==> src/rtl/control_unit_pkg.sv <==
// Shared ISA, ALU flag and control-unit state definitions for the 8-bit softcore.
// Opcode values double as bit indices of the one-hot ALU enable bus.
package control_unit_pkg;

  localparam logic [3:0] ISA_NOP  = 4'h0;
  localparam logic [3:0] ISA_ADD  = 4'h1;
  localparam logic [3:0] ISA_ADDI = 4'h2;
  localparam logic [3:0] ISA_SH   = 4'h3;
  localparam logic [3:0] ISA_SHI  = 4'h4;
  localparam logic [3:0] ISA_NOT  = 4'h5;
  localparam logic [3:0] ISA_AND  = 4'h6;
  localparam logic [3:0] ISA_OR   = 4'h7;
  localparam logic [3:0] ISA_XOR  = 4'h8;
  localparam logic [3:0] ISA_LD   = 4'h9;
  localparam logic [3:0] ISA_ST   = 4'hA;
  localparam logic [3:0] ISA_CMP  = 4'hB;
  localparam logic [3:0] ISA_BEQ  = 4'hC;
  localparam logic [3:0] ISA_BGT  = 4'hD;
  localparam logic [3:0] ISA_JMP  = 4'hE;
  localparam logic [3:0] ISA_HALT = 4'hF;

  localparam int ISA_INSTRUCTION_COUNT = 16;

  localparam int ALU_FLAG_EQ    = 0;
  localparam int ALU_FLAG_GT    = 1;
  localparam int ALU_FLAG_COUNT = 2;

  typedef enum logic [2:0] {
    CU_FETCH     = 3'd0,
    CU_DECODE    = 3'd1,
    CU_EXECUTE   = 3'd2,
    CU_WRITEBACK = 3'd3,
    CU_HALT      = 3'd4
  } cu_state_e;

  // CMP reuses the XOR unit so the ALU can produce EQ/GT without a writeback.
  function automatic logic [ISA_INSTRUCTION_COUNT-1:0] op_enable(input logic [3:0] opcode);
    logic [ISA_INSTRUCTION_COUNT-1:0] en;
    en = '0;
    case (opcode)
      ISA_ADD, ISA_ADDI, ISA_SH, ISA_SHI,
      ISA_NOT, ISA_AND, ISA_OR, ISA_XOR: en[opcode] = 1'b1;
      ISA_CMP:                           en[ISA_XOR] = 1'b1;
      default:                           en = '0;
    endcase
    return en;
  endfunction

  function automatic logic op_writes_acc(input logic [3:0] opcode);
    logic we;
    case (opcode)
      ISA_ADD, ISA_ADDI, ISA_SH, ISA_SHI, ISA_NOT,
      ISA_AND, ISA_OR, ISA_XOR, ISA_LD: we = 1'b1;
      default:                          we = 1'b0;
    endcase
    return we;
  endfunction

endpackage

==> src/rtl/control_unit_pc_unit.sv <==
// Program counter: holds the PC, steps by one or adds a sign-extended 4-bit offset.
module control_unit_pc_unit #(
  parameter int                   BIT_COUNT = 8,
  parameter logic [BIT_COUNT-1:0] PC_RESET  = 8'h00
) (
  input  logic                 clk,
  input  logic                 rst_n,
  input  logic                 update,
  input  logic                 take_offset,
  input  logic [3:0]           offset,
  output logic [BIT_COUNT-1:0] pc
);

  logic [BIT_COUNT-1:0] pc_r;
  logic [BIT_COUNT-1:0] offset_ext_s;
  logic [BIT_COUNT-1:0] pc_next_s;

  // Next-PC select; additions wrap modulo 2^BIT_COUNT
  always_comb begin
    offset_ext_s = {{(BIT_COUNT-4){offset[3]}}, offset};
    if (take_offset) begin
      pc_next_s = pc_r + offset_ext_s;
    end else begin
      pc_next_s = pc_r + {{(BIT_COUNT-1){1'b0}}, 1'b1};
    end
  end

  // PC register
  always_ff @(posedge clk) begin
    if (!rst_n) begin
      pc_r <= PC_RESET;
    end else if (update) begin
      pc_r <= pc_next_s;
    end else begin
      pc_r <= pc_r;
    end
  end

  assign pc = pc_r;

endmodule

==> src/rtl/control_unit.sv <==
// Fetch/decode/execute/writeback sequencer for the 8-bit softcore.
// Optional retired-instruction counter enabled by CONTROL_UNIT_PERF_CNT_EN.
module control_unit
  import control_unit_pkg::*;
#(
  parameter int                   BIT_COUNT = 8,
  parameter logic [BIT_COUNT-1:0] PC_RESET  = 8'h00
) (
  input  logic                             clk,
  input  logic                             rst_n,
  output logic                             imem_req,
  output logic [BIT_COUNT-1:0]             imem_addr,
  input  logic                             imem_valid,
  input  logic [BIT_COUNT-1:0]             imem_data,
  input  logic [ALU_FLAG_COUNT-1:0]        alu_flags,
  output logic [ISA_INSTRUCTION_COUNT-1:0] instruction_en,
  output logic [3:0]                       imm,
  output logic [3:0]                       reg_sel,
  output logic                             acc_we,
  output logic                             reg_we,
  output logic [BIT_COUNT-1:0]             pc,
  output logic                             halted
`ifdef CONTROL_UNIT_PERF_CNT_EN
  ,
  output logic [31:0]                      retired_count
`endif
);

  cu_state_e                        state_r;
  logic [BIT_COUNT-1:0]             ir_r;
  logic [ALU_FLAG_COUNT-1:0]        flags_r;
  logic                             imem_req_r;
  logic [ISA_INSTRUCTION_COUNT-1:0] en_r;
  logic                             acc_we_r;
  logic                             reg_we_r;
  logic                             halted_r;

  logic [3:0]                       opcode_s;
  logic                             pc_update_s;
  logic                             take_s;
  logic [BIT_COUNT-1:0]             pc_s;

  assign opcode_s = ir_r[7:4];

  // Branch resolution uses only the flags latched by the last CMP
  always_comb begin
    pc_update_s = (state_r == CU_WRITEBACK) && (opcode_s != ISA_HALT);
    take_s      = 1'b0;
    case (opcode_s)
      ISA_BEQ: take_s = flags_r[ALU_FLAG_EQ];
      ISA_BGT: take_s = flags_r[ALU_FLAG_GT];
      ISA_JMP: take_s = 1'b1;
      default: take_s = 1'b0;
    endcase
  end

  control_unit_pc_unit #(
    .BIT_COUNT (BIT_COUNT),
    .PC_RESET  (PC_RESET)
  ) u_pc_unit (
    .clk         (clk),
    .rst_n       (rst_n),
    .update      (pc_update_s),
    .take_offset (take_s),
    .offset      (ir_r[3:0]),
    .pc          (pc_s)
  );

  // Sequencer FSM; every output is registered alongside the state
  always_ff @(posedge clk) begin
    if (!rst_n) begin
      state_r    <= CU_FETCH;
      ir_r       <= '0;
      flags_r    <= '0;
      imem_req_r <= 1'b0;
      en_r       <= '0;
      acc_we_r   <= 1'b0;
      reg_we_r   <= 1'b0;
      halted_r   <= 1'b0;
    end else begin
      case (state_r)
        CU_FETCH: begin
          if (imem_req_r && imem_valid) begin
            ir_r       <= imem_data;
            imem_req_r <= 1'b0;
            state_r    <= CU_DECODE;
          end else begin
            imem_req_r <= 1'b1;
          end
        end
        CU_DECODE: begin
          en_r    <= op_enable(opcode_s);
          state_r <= CU_EXECUTE;
        end
        CU_EXECUTE: begin
          en_r     <= '0;
          acc_we_r <= op_writes_acc(opcode_s);
          reg_we_r <= (opcode_s == ISA_ST);
          if (opcode_s == ISA_CMP) begin
            flags_r <= alu_flags;
          end
          state_r  <= CU_WRITEBACK;
        end
        CU_WRITEBACK: begin
          acc_we_r <= 1'b0;
          reg_we_r <= 1'b0;
          if (opcode_s == ISA_HALT) begin
            halted_r <= 1'b1;
            state_r  <= CU_HALT;
          end else begin
            imem_req_r <= 1'b1;
            state_r    <= CU_FETCH;
          end
        end
        CU_HALT: begin
          state_r <= CU_HALT;
        end
        default: begin
          state_r    <= CU_FETCH;
          imem_req_r <= 1'b0;
          en_r       <= '0;
          acc_we_r   <= 1'b0;
          reg_we_r   <= 1'b0;
        end
      endcase
    end
  end

`ifdef CONTROL_UNIT_PERF_CNT_EN
  logic [31:0] retired_count_r;

  // Saturating count of instructions leaving WRITEBACK
  always_ff @(posedge clk) begin
    if (!rst_n) begin
      retired_count_r <= 32'h0000_0000;
    end else if ((state_r == CU_WRITEBACK) && (retired_count_r != 32'hFFFF_FFFF)) begin
      retired_count_r <= retired_count_r + 32'h0000_0001;
    end else begin
      retired_count_r <= retired_count_r;
    end
  end

  assign retired_count = retired_count_r;
`endif

  assign imem_req       = imem_req_r;
  assign imem_addr      = pc_s;
  assign pc             = pc_s;
  assign instruction_en = en_r;
  assign imm            = ir_r[3:0];
  assign reg_sel        = ir_r[3:0];
  assign acc_we         = acc_we_r;
  assign reg_we         = reg_we_r;
  assign halted         = halted_r;

endmodule

==> config.mk <==
export PLATFORM = asap7
export DESIGN_NAME = control_unit
export DESIGN_NICKNAME = d
export VERILOG_FILES = /design/src/rtl/control_unit_pkg.sv /design/src/rtl/control_unit_pc_unit.sv /design/src/rtl/control_unit.sv
export SDC_FILE = /design/constraint.sdc
export NUM_CORES = 1
export LEC_CHECK = 0
export BUFFER_PORTS_ARGS = -buffer_cell BUFx2_ASAP7_75t_R
export CORE_MARGIN = 1
export CORE_UTILIZATION = 58
export CORNER = TC
export DETAILED_ROUTE_END_ITERATION = 8
export HOLD_SLACK_MARGIN = 5.0
export PLACE_DENSITY = 0.86
export SLEW_MARGIN = 10
export SYNTH_ARGS = -nofsm -noshare
export SYNTH_HDL_FRONTEND = slang
export SYNTH_SLANG_ARGS = --single-unit
export TNS_END_PERCENT = 1
==> constraint.sdc <==
# times in ps, capacitances in fF
create_clock -name clk -period 630 [get_ports clk]
set_input_delay 0 -clock clk [delete_from_list [all_inputs] [get_ports clk]]
set_output_delay 0 -clock clk [all_outputs]
set_load 2 [all_outputs]
==> metrics.yaml, run 1 <==
placement:
  pre_cts_slack_ps: 200.3
  hpwl_um: 425.5
  place.gp.congestion: 0.5122
  io_buffers: 48
drt:
  wl_per_cell_um: 1.641
  drt_iter0_drc: 55
  drt_wl_total_um: 607
  drc: 0
  antenna_left: 0
  vias_per_cell: 6.665
  drt_first_pass_iters: 4
  vias: 2466
timing:
  finalCritPeriodShare: 0.6954
  slew_violations: 0
  holdWs_ps: 10.39
  rsz0062_at_grt: "false"
  worst_pin_slew_ps: 122.9
  period_needed_ps: 438.1
  clock_skew_ps: 5.396
  clock.fmax_mhz: 2283
  tns_ps: 0
  max_slew_margin: 0.6159
  report.final.setup_viol: 0
  finalHoldViolCount: 0
  setup_ws_ps: 191.9
critical_path:
  path_max_fanout: 9
  critPathSlowestCell: "DFFHQNx1"
  path_class: "reg2reg"
  cp_cell_sequence: "INVx4 -> AO21x1 -> AO21x1 -> INVx1 -> FAx1 -> INVx1 -> OA211x2 -> AOI22x1 -> AND5x1 -> OA21x2 -> XNOR2x1 -> AND2x4"
  crit_required_ps: 672
  start_kind: "flip-flop"
  max_stage_delay_ps: 89
  crit_path_end_kind: "flip-flop"
  cp_data_arrival_time_ps: 480
flow_run:
  cap_violations: 0
cells_and_area:
  diodes: 0
  nets: 331
  drive_gt1_frac: 0.4403
  fin_util: 0.7061
  layout_commonest_cell: "BUFx2"
  layout_common_cells: "BUFx2 (83), DFFHQNx1 (34), INVx1 (33)"
  area_growth_pct: 16.64
outcome:
  status: "completed"
global_routing:
  grt_first_pass_wirelength_um: 978
  grt-ovfl-total: 0
  grt_max_degree: 32
  grt_pass1_vias: 2219
  grt_usage: 0.08705
logic_synthesis:
  netlist_instances: 261
  yosysSeqAreaShare: 0.3224
  synth_top_flop_cell: "DFFHQNx1"
  yosys_register_bits: 34
  async_flop_share: 0
  ys_warn_count: 1
  synth_cell_types: 41
  synth_area_per_cell_um2: 0.1178
  synth_area_um2: 30.75
clocking:
  path_clk_slew_ps: 35
  cts_root_buf: "BUFx2"
  clock-sinks: 34
  h-tree-depth: 2
  cts.path.max_buffers: 2
  clk_latency_ps: 54
  cts_resized: 0
  cts_setup_buffers: 0
  tritoncts: "done"
  cts_buffers: 5
min_path:
  min_path_type: "in2reg"
floorplanning:
  chipWidth_um: 9.281
  ios: 57
  dieArea_um2: 86.14
  fp.dieH_um: 9.281
  design.core.area_um2: 50.80
  initial_utilization: 0.6053
  placementRows: 26
power_and_ir_drop:
  power_density_mw_per_mm2: 4218
  p_leak_nw: 35.04
  peakVddDrop_mv: 1.068
final timing paths:
check	slack [ps]	depth (start not counted)	to	from
worst max-delay path	192	12	u_pc_unit.pc[6]	ir_r[4]
worst min-delay path	10	4	ir_r[4]	imem_data[4]
worst max register to register	192	12	u_pc_unit.pc[6]	ir_r[4]
worst min register to register	55	1	halted	halted
layout make-up:
type / instances / area [µm²]
Inverter: 35 / 1.677
Clock inverter: 2 / 0.1458
Sequential cell: 34 / 9.914
Multi-Input combinational cell: 155 / 16.10
Fill cell: 263 / 14.93
Tie cell: 8 / 0.3499
Clock buffer: 6 / 0.4811
Tap cell: 52 / 1.516
Timing Repair Buffer: 78 / 5.686
metrics by stage:
step	power [mW]	area [µm²]	std cells
2_1_floorplan	0.1139	31.06	268
3_3_place_gp	0.1145	33.05	332
3_5_place_dp	0.1149	33.05	332
4_1_cts	0.1506	35.43	364
5_1_grt	0.1557	35.87	370
6_report	0.1513	35.87	370
worst max-delay path: cells and delay by family, from the launching register on:
kind	cells	cell delay, ps
AO/OA/AOI/OAI	5	152
AND/OR/NAND/NOR	2	64
XOR/XNOR	1	22
adder cells (fa/ha/maj)	1	39
buffers and inverters	3	57
flip-flops	1	89
flip-flops by register name, indices dropped and copies added, names as in the netlist, named ones only:
name            flops
instruction_en      8
ir_r                8
u_pc_unit.pc        8
state_r             3
flags_r             2
acc_we              1
halted              1
imem_req            1
reg_we              1
metal layers:
| metal | routed length [µm] | vias to the layer above | global-route usage |
|---|---|---|---|
| M1 | - | 963 | - |
| M6 | 0 | 0 | 0 |
| M2 | 220 | 1289 | 0.1838 |
| M5 | 33 | 0 | 0.04093 |
| M4 | 55 | 40 | 0.03022 |
| M3 | 298 | 174 | 0.1705 |
| M7 | 0 | - | 0 |
synth_stat cells, types with 2 or more instances:
master | instances | area (µm²)
XOR2x2 | 2 | 0.3208
NAND2x1 | 11 | 0.9623
AND4x1 | 5 | 0.5103
XNOR2x2 | 3 | 0.4811
OA211x2 | 14 | 1.633
AO32x1 | 8 | 0.9331
INVx1 | 33 | 1.443
XNOR2x1 | 3 | 0.5249
NOR2x1 | 6 | 0.5249
AOI21x1 | 6 | 0.6998
OA21x2 | 6 | 0.6124
OAI21x1 | 7 | 0.8165
DFFHQNx1 | 34 | 9.914
AND3x1 | 12 | 1.050
AO21x1 | 20 | 1.750
OR2x2 | 3 | 0.2624
BUFx2 | 31 | 2.260
BUFx6f | 2 | 0.2916
OR4x1 | 4 | 0.4082
OR3x1 | 14 | 1.225
AND2x2 | 17 | 1.487
logic make-up (layout without fill, tap and decap cells):
group / after synthesis / in the layout / share of synthesized area
compound gates: 67 / 67 / 0.2361
xor+xnor: 8 / 8 / 0.04315
fa+ha+maj: 2 / 2 / 0.01091
buf+inv: 71 / 121 / 0.1527
flops: 34 / 34 / 0.3224
other cells: 1 / 8 / 0.001422
simple gates: 78 / 78 / 0.2333
timing repair:
item                       in CTS  in global routing
setup endpoints to repair       0                  0
hold endpoints to repair       25                  6
hold buffers                   24                  6
power by group:
part           total [mW]  leakage, nW  internal [mW]  switching [mW]
combinational      0.0387         26.9         0.0194          0.0192
clock              0.0353        0.631         0.0122          0.0231
sequential         0.0772         7.50         0.0700         0.00727
total               0.151         35.0          0.102          0.0496
(Power assumes the default switching activity.)
==> run 2: changes to the inputs <==
--- a/config.mk
+++ b/config.mk
@@ -7,11 +7,11 @@
 export LEC_CHECK = 0
 export BUFFER_PORTS_ARGS = -buffer_cell BUFx2_ASAP7_75t_R
 export CORE_MARGIN = 1
-export CORE_UTILIZATION = 58
+export CORE_UTILIZATION = 49
 export CORNER = TC
 export DETAILED_ROUTE_END_ITERATION = 8
 export HOLD_SLACK_MARGIN = 5.0
-export PLACE_DENSITY = 0.86
+export PLACE_DENSITY = 0.78
 export SLEW_MARGIN = 10
 export SYNTH_ARGS = -nofsm -noshare
 export SYNTH_HDL_FRONTEND = slang
==> constraint.sdc (replaced) <==
# times in ps, capacitances in fF
create_clock -name clk -period 369 [get_ports clk]
set_input_delay 0 -clock clk [delete_from_list [all_inputs] [get_ports clk]]
set_output_delay 0 -clock clk [all_outputs]
set_load 2 [all_outputs]
==> run 2 against run 1 <==
- non-clock buffer count up 16
- clock-buffer cell count up 1
- the flow now finishes with violations (negative setup slack)
- flip-flop and latch count unchanged
- highest routed layer unchanged
- first-iteration DRC count down 27%
- wire length up 0.49%
- hold slack worse by 2.3 ps
- critical path type unchanged
==> metrics.yaml, run 2 (synthesis gave the netlist of run 1 again) <==
clocking:
  cts_root_buf: "BUFx2"  # unchanged
  tritoncts: "done"  # unchanged
  clock-sinks: 34  # unchanged
  h-tree-depth: 2  # unchanged
  cts.path.max_buffers: 2  # unchanged
  clk_latency_ps: 53  # was 54 ps
  path_clk_slew_ps: 37  # was 35 ps
  cts_buffers: 5  # unchanged
critical_path:
  critPathLaunch: "ir_r[4]"  # unchanged
  critPathSlowestCell: "DFFHQNx1"  # unchanged
  cp_cell_sequence: "INVx5 -> AND3x1 -> OA211x2 -> NOR2x1 -> FAx1 -> INVx1 -> OA211x2 -> AOI22x1 -> AND5x1 -> OA21x2 -> XNOR2x1 -> AND2x4"  # was INVx4 -> AO21x1 -> AO21x1 -> INVx1 -> FAx1 -> INVx1 -> OA211x2 -> AOI22x1 -> AND5x1 -> OA21x2 -> XNOR2x1 -> AND2x4
  path_class: "reg2reg"  # unchanged
  r2r_cells: 12  # unchanged
  max_stage_delay_ps: 72  # was 89 ps
  crit_path_end_kind: "flip-flop"  # unchanged
  crit_buf_inv: 2  # was 3
  rr_startpoint: "ir_r[4]"  # unchanged
  path_common_cell: "OA211x2"
  cp_data_arrival_time_ps: 424  # was 480 ps
  crit_family: "compound AO/OA/AOI/OAI gates"  # unchanged
  rrSetupSlack_ps: -14  # was 192 ps
  reg2reg_to: "u_pc_unit.pc[6]"  # unchanged
  path_max_fanout: 4  # was 9
  start_kind: "flip-flop"  # unchanged
  crit_required_ps: 410  # was 672 ps
drt:
  drc: 0  # unchanged
  wl_per_cell_um: 1.556  # was 1.641 µm
  vias_per_cell: 6.250  # was 6.665
  drt_first_pass_iters: 4  # unchanged
  drt_wl_total_um: 610  # was 607 µm
  drt_iter0_drc: 40  # was 55
  vias: 2450  # was 2466
  antenna_left: 0  # unchanged
global_routing:
  grt_util_m3: 0.1594  # was 0.1705
  grt_max_degree: 32  # unchanged
  grt_first_pass_wirelength_um: 992  # was 978 µm
  grt_busiest_layer: "M3"  # was M2
  m4_usage: 0.03267  # was 0.03022
  grt_usage: 0.07685  # was 0.08705
  grt_pass1_vias: 2391  # was 2219
  grt-ovfl-total: 0  # unchanged
  use_m2: 0.1517  # was 0.1838
timing:
  finalHoldViolCount: 0  # unchanged
  setup_ws_ps: -14.23  # was 191.9 ps
  report.final.setup_viol: 2  # was 0
  max_slew_margin: 0.6884  # was 0.6159
  rsz0062_at_grt: "true"  # was false
  slew_violations: 0  # unchanged
  clock_skew_ps: 4.989  # was 5.396 ps
  finalCritPeriodShare: 1.039  # was 0.6954
  clock.fmax_mhz: 2609  # was 2283 MHz
  worst_pin_slew_ps: 99.72  # was 122.9 ps
  period_needed_ps: 383.2  # was 438.1 ps
cells_and_area:
  area_growth_pct: 23.09  # was 16.64%
  fin_cells: 392  # was 370
  nets: 347  # was 331
  drive_gt1_frac: 0.4731  # was 0.4403
  layout_common_cells: "BUFx2 (77), DFFHQNx1 (34), INVx1 (32)"  # was BUFx2 (83), DFFHQNx1 (34), INVx1 (33)
  layout_commonest_cell: "BUFx2"  # unchanged
  n_fill_cell: 338  # was 263
  diodes: 0  # unchanged
  fin_util: 0.6131  # was 0.7061
  multiInputGateArea_um2: 16.11  # was 16.10 µm²
  area.sequential_um2: 9.914  # unchanged
floorplanning:
  chipWidth_um: 9.921  # was 9.281 µm
  design.core.area_um2: 61.73  # was 50.80 µm²
  initial_utilization: 0.4981  # was 0.6053
  placementRows: 29  # was 26
  ios: 57  # unchanged
  dieArea_um2: 98.43  # was 86.14 µm²
  fp.dieH_um: 9.921  # was 9.281 µm
flow_run:
  cap_violations: 0  # unchanged
placement:
  place.gp.congestion: 0.5585  # was 0.5122
  dp_cells: 357  # was 332
  io_buffers: 48  # unchanged
  hpwl_um: 462.6  # was 425.5 µm
min_path:
  min_path_type: "in2reg"  # unchanged
  worstHoldStart: "imem_data[0]"  # was imem_data[4]
  min_to: "ir_r[0]"  # was ir_r[4]
  hold_depth: 4  # unchanged
outcome:
  violations: "negative setup slack"
  status: "complete, but fails checks"  # was completed
power_and_ir_drop:
  power_density_mw_per_mm2: 7479  # was 4218 mW/mm²
  p_leak_nw: 39.35  # was 35.04 nW
  peakVddDrop_mv: 2.029  # was 1.068 mV
  fin_total_pwr_mw: 0.2831  # was 0.1513 mW
## run 2: changes by cell type in the layout (fill, tap and decap cells not counted)
cell | before | now
AO21x1 | 20 | 19
AO21x2 | 1 | 2
BUFx10 | 0 | 2
BUFx2 | 83 | 77
BUFx3 | 0 | 21
BUFx4f | 1 | 0
BUFx6f | 0 | 1
INVx1 | 33 | 32
INVx2 | 0 | 1
INVx3 | 2 | 1
INVx4 | 1 | 0
INVx5 | 0 | 1
## run 2: worst max-delay path by stage
| stage | cells past startpoint | endpoint | slack (ps) |
|---|---|---|---|
| floorplan | 13 | u_pc_unit.pc[6] | -16 |
| global placement | 12 | u_pc_unit.pc[6] | -9 |
| detailed placement | 12 | u_pc_unit.pc[6] | -17 |
| CTS | 12 | u_pc_unit.pc[6] | -13 |
| global route | 12 | u_pc_unit.pc[6] | -23 |
| finish | 12 | u_pc_unit.pc[6] | -14 |
## run 2: timing repair
action / CTS / global route
endpoints found under the hold margin: 18 / 0
setup buffers: 3 / 0
resized for setup: 1 / 1
hold buffers: 24 / 0
endpoints found under the setup margin: 2 / 2
pin swaps: 1 / 0
## run 2: metrics by stage
stage	setup WS [ps]	setup TNS, ps	cell area (µm²)	hold slack [ps]
CTS	-12.74	-18.35	37.84	7.992
detailed placement	-16.84	-24.98	34.96	35.89
global route	-22.90	-37.96	37.85	5.166
global placement	-9.231	-9.231	34.96	35.76
floorplan	-15.60	-24.09	31.10	19.40
finish	-14.23	-20.57	37.85	8.123
## run 2: area by class of cell
cell class	instances	share of cell area
tie cells	8	0.009245
flip-flops and latches	34	0.2619
clock inverters	1	0.001926
inverters	35	0.04507
repair buffers	94	0.1911
well taps	58	0.04468
multi-input cells	155	0.4257
clock buffers	7	0.02042
## run 2: routing by layer
metal / wire length, µm / vias to the layer above
M1: - / 996
M5: 29 / 0
M3: 298 / 137
M6: 0 / 0
M2: 223 / 1279
M7: 0 / -
M4: 59 / 38
## run 2: worst register-to-register path, delay by kind of cell (launching register included)
family	cells	stage delay (ps)
compound gates	4	113
xor+xnor	1	22
simple gates	4	103
fa+ha+maj	1	34
buf+inv	2	28
flops	1	72
## run 2: power breakdown
| group | switching, mW | internal (mW) | total, mW |
|---|---|---|---|
| registers | 0.00644 | 0.119 | 0.126 |
| clock network | 0.0393 | 0.0375 | 0.0769 |
| logic | 0.0404 | 0.0399 | 0.0803 |
| total | 0.0862 | 0.197 | 0.283 |
==> run 3: changes to the inputs <==
--- a/config.mk
+++ b/config.mk
@@ -7,11 +7,11 @@
 export LEC_CHECK = 0
 export BUFFER_PORTS_ARGS = -buffer_cell BUFx2_ASAP7_75t_R
 export CORE_MARGIN = 1
-export CORE_UTILIZATION = 49
+export CORE_UTILIZATION = 54
 export CORNER = TC
 export DETAILED_ROUTE_END_ITERATION = 8
 export HOLD_SLACK_MARGIN = 5.0
-export PLACE_DENSITY = 0.78
+export PLACE_DENSITY = 0.81
 export SLEW_MARGIN = 10
 export SYNTH_ARGS = -nofsm -noshare
 export SYNTH_HDL_FRONTEND = slang
==> constraint.sdc (replaced) <==
# times in ps, capacitances in fF
create_clock -name clk -period 400 [get_ports clk]
set_input_delay 0 -clock clk [delete_from_list [all_inputs] [get_ports clk]]
set_output_delay 0 -clock clk [all_outputs]
set_load 2 [all_outputs]
==> run 3 against run 2 <==
- the flow now finishes without violations
- total power up 1.7%
- setup slack better by 26 ps
- sequential share of layout area up 0.39 points
- clock-buffer cell count unchanged
- core utilization up 6.8 points
- die area down 7.4%
- critical path type unchanged
- clock power up 31%
- global-route usage up 0.93 points
- via count down 0.69%
- clock skew up 0.089 ps
==> metrics.yaml, run 3 (synthesis gave the netlist of run 1 again) <==
outcome:
  status: "completed"  # was complete, but fails checks
cells_and_area:
  layout_commonest_cell: "BUFx2"  # unchanged
  fin_util: 0.6816  # was 0.6131
  drive_gt1_frac: 0.4537  # was 0.4731
  diodes: 0  # unchanged
  layout_common_cells: "BUFx2 (77), DFFHQNx1 (34), INVx1 (32)"  # unchanged
  fin_cells: 378  # was 392
  area_growth_pct: 21.29  # was 23.09%
  nets: 337  # was 347
floorplanning:
  design.core.area_um2: 54.72  # was 61.73 µm²
  initial_utilization: 0.5619  # was 0.4981
  placementRows: 27  # was 29
  fp.dieH_um: 9.546  # was 9.921 µm
  ios: 57  # unchanged
  chipWidth_um: 9.546  # was 9.921 µm
  dieArea_um2: 91.13  # was 98.43 µm²
clocking:
  cts_setup_buffers: 0  # was 3
  clock-sinks: 34  # unchanged
  cts_root_buf: "BUFx2"  # unchanged
  h-tree-depth: 2  # unchanged
  cts.path.max_buffers: 2  # unchanged
  tritoncts: "done"  # unchanged
  clk_latency_ps: 53  # about the same
  path_clk_slew_ps: 38  # was 37 ps
  cts_buffers: 5  # unchanged
critical_path:
  rr_startpoint: "ir_r[5]"  # was ir_r[4]
  reg2reg_to: "u_pc_unit.pc[6]"  # unchanged
  path_class: "reg2reg"  # unchanged
  r2r_cells: 13  # was 12
  cp_data_arrival_time_ps: 431  # was 424 ps
  path_max_fanout: 10  # was 4
  rrSetupSlack_ps: 11  # was -14 ps
  start_kind: "flip-flop"  # unchanged
  crit_required_ps: 443  # was 410 ps
  crit_path_end_kind: "flip-flop"  # unchanged
min_path:
  worstHoldStart: "imem_data[0]"  # unchanged
  min_to: "ir_r[0]"  # unchanged
  hold_depth: 4  # unchanged
  min_path_type: "in2reg"  # unchanged
timing:
  period_needed_ps: 388.5  # was 383.2 ps
  finalHoldViolCount: 0  # unchanged
  finalCritPeriodShare: 0.9713  # was 1.039
  slew_violations: 0  # unchanged
  worst_pin_slew_ps: 102.4  # was 99.72 ps
  clock_skew_ps: 5.078  # was 4.989 ps
  holdWs_ps: 6.943  # was 8.123 ps
  report.final.setup_viol: 0  # was 2
  rsz0062_at_grt: "true"  # unchanged
  max_slew_margin: 0.6798  # was 0.6884
  clock.fmax_mhz: 2574  # was 2609 MHz
drt:
  vias: 2433  # was 2450
  antenna_left: 0  # unchanged
  drt_first_pass_iters: 3  # was 4
  vias_per_cell: 6.437  # was 6.250
  wl_m2_um: 216  # was 223 µm
  m3_length_um: 308  # was 298 µm
  wl_m4_um: 52  # was 59 µm
  drt_wl_total_um: 613  # was 610 µm
  wl_per_cell_um: 1.622  # was 1.556 µm
  drt_iter0_drc: 58  # was 40
  drc: 0  # unchanged
global_routing:
  grt-ovfl-total: 0  # unchanged
  grt_pass1_vias: 2364  # was 2391
  grt_max_degree: 32  # unchanged
  grt_first_pass_wirelength_mm: 1.011  # was 992 µm
  grt_usage: 0.08615  # was 0.07685
placement:
  dp_cells: 346  # was 357
  place.gp.congestion: 0.5262  # was 0.5585
  hpwl_um: 453.4  # was 462.6 µm
  io_buffers: 48  # unchanged
power_and_ir_drop:
  power_density_mw_per_mm2: 7718  # was 7479 mW/mm²
  p_leak_nw: 38.24  # was 39.35 nW
  peakVddDrop_mv: 2.360  # was 2.029 mV
flow_run:
  cap_violations: 0  # unchanged
==> run 3: worst max path at each step <==
stage	cells past startpoint	startpoint	slack, ps	end
after floorplan	13	ir_r[4]	9	u_pc_unit.pc[6]
after global placement	14	ir_r[5]	21	u_pc_unit.pc[4]
after detailed placement	13	ir_r[4]	15	u_pc_unit.pc[6]
after CTS	14	ir_r[5]	10	u_pc_unit.pc[4]
after global routing	13	ir_r[5]	-1	u_pc_unit.pc[6]
final	13	ir_r[5]	11	u_pc_unit.pc[6]
==> run 3: worst max-delay path, cell delays in order, from the launching register on <==
cell,delay (ps)
DFFHQNx1,60
BUFx6f,26
AND3x1,29
OA211x2,32
NOR2x1,15
FAx1,30
BUFx3,27
OR3x1,17
INVx1,10
AOI22x1,20
AND5x1,43
OA21x2,25
XNOR2x1,22
AND2x4,22
==> run 3: layout make-up <==
class	instances	area (µm²)
Tie cell	8	0.3499
Tap cell	54	1.575
Timing Repair Buffer	84	6.357
Sequential cell	34	9.914
Inverter	35	1.691
Clock inverter	1	0.07290
Clock buffer	7	1.239
Fill cell	311	17.42
Multi-Input combinational cell	155	16.10
==> run 3: repair_timing <==
| action | CTS | global route |
|---|---|---|
| setup endpoints to repair | 0 | 2 |
| gates resized for setup | 0 | 1 |
| hold endpoints to repair | 21 | 0 |
| hold buffers | 24 | 0 |
==> run 3: through the flow <==
stage          setup WS (ps)  area (µm²)  total power [mW]  TNS, ps
6_report               11.49       37.30            0.2879        0
5_1_grt               -1.473       37.30            0.2947   -1.473
4_1_cts                10.34       37.28            0.2879        0
3_5_place_dp           14.68       34.22            0.1862        0
3_3_place_gp           20.67       34.22            0.1855        0
2_1_floorplan          9.300       31.06            0.1794        0
==> run 3: routing by layer <==
metal | global-route usage | vias up | share of wire
M1 | - | 977 | -
M3 | 0.1771 | 143 | 0.50
M6 | 0 | 0 | 0
M4 | 0.02986 | 44 | 0.085
M5 | 0.03791 | 0 | 0.057
M2 | 0.1746 | 1269 | 0.35
M7 | 0 | - | 0
==> run 3: power breakdown <==
part	internal, mW	switching (mW)	leakage (nW)
Clock	0.0632	0.0382	1.85
Combinational	0.0339	0.0368	28.9
Sequential	0.110	0.00565	7.50
Total	0.207	0.0806	38.2
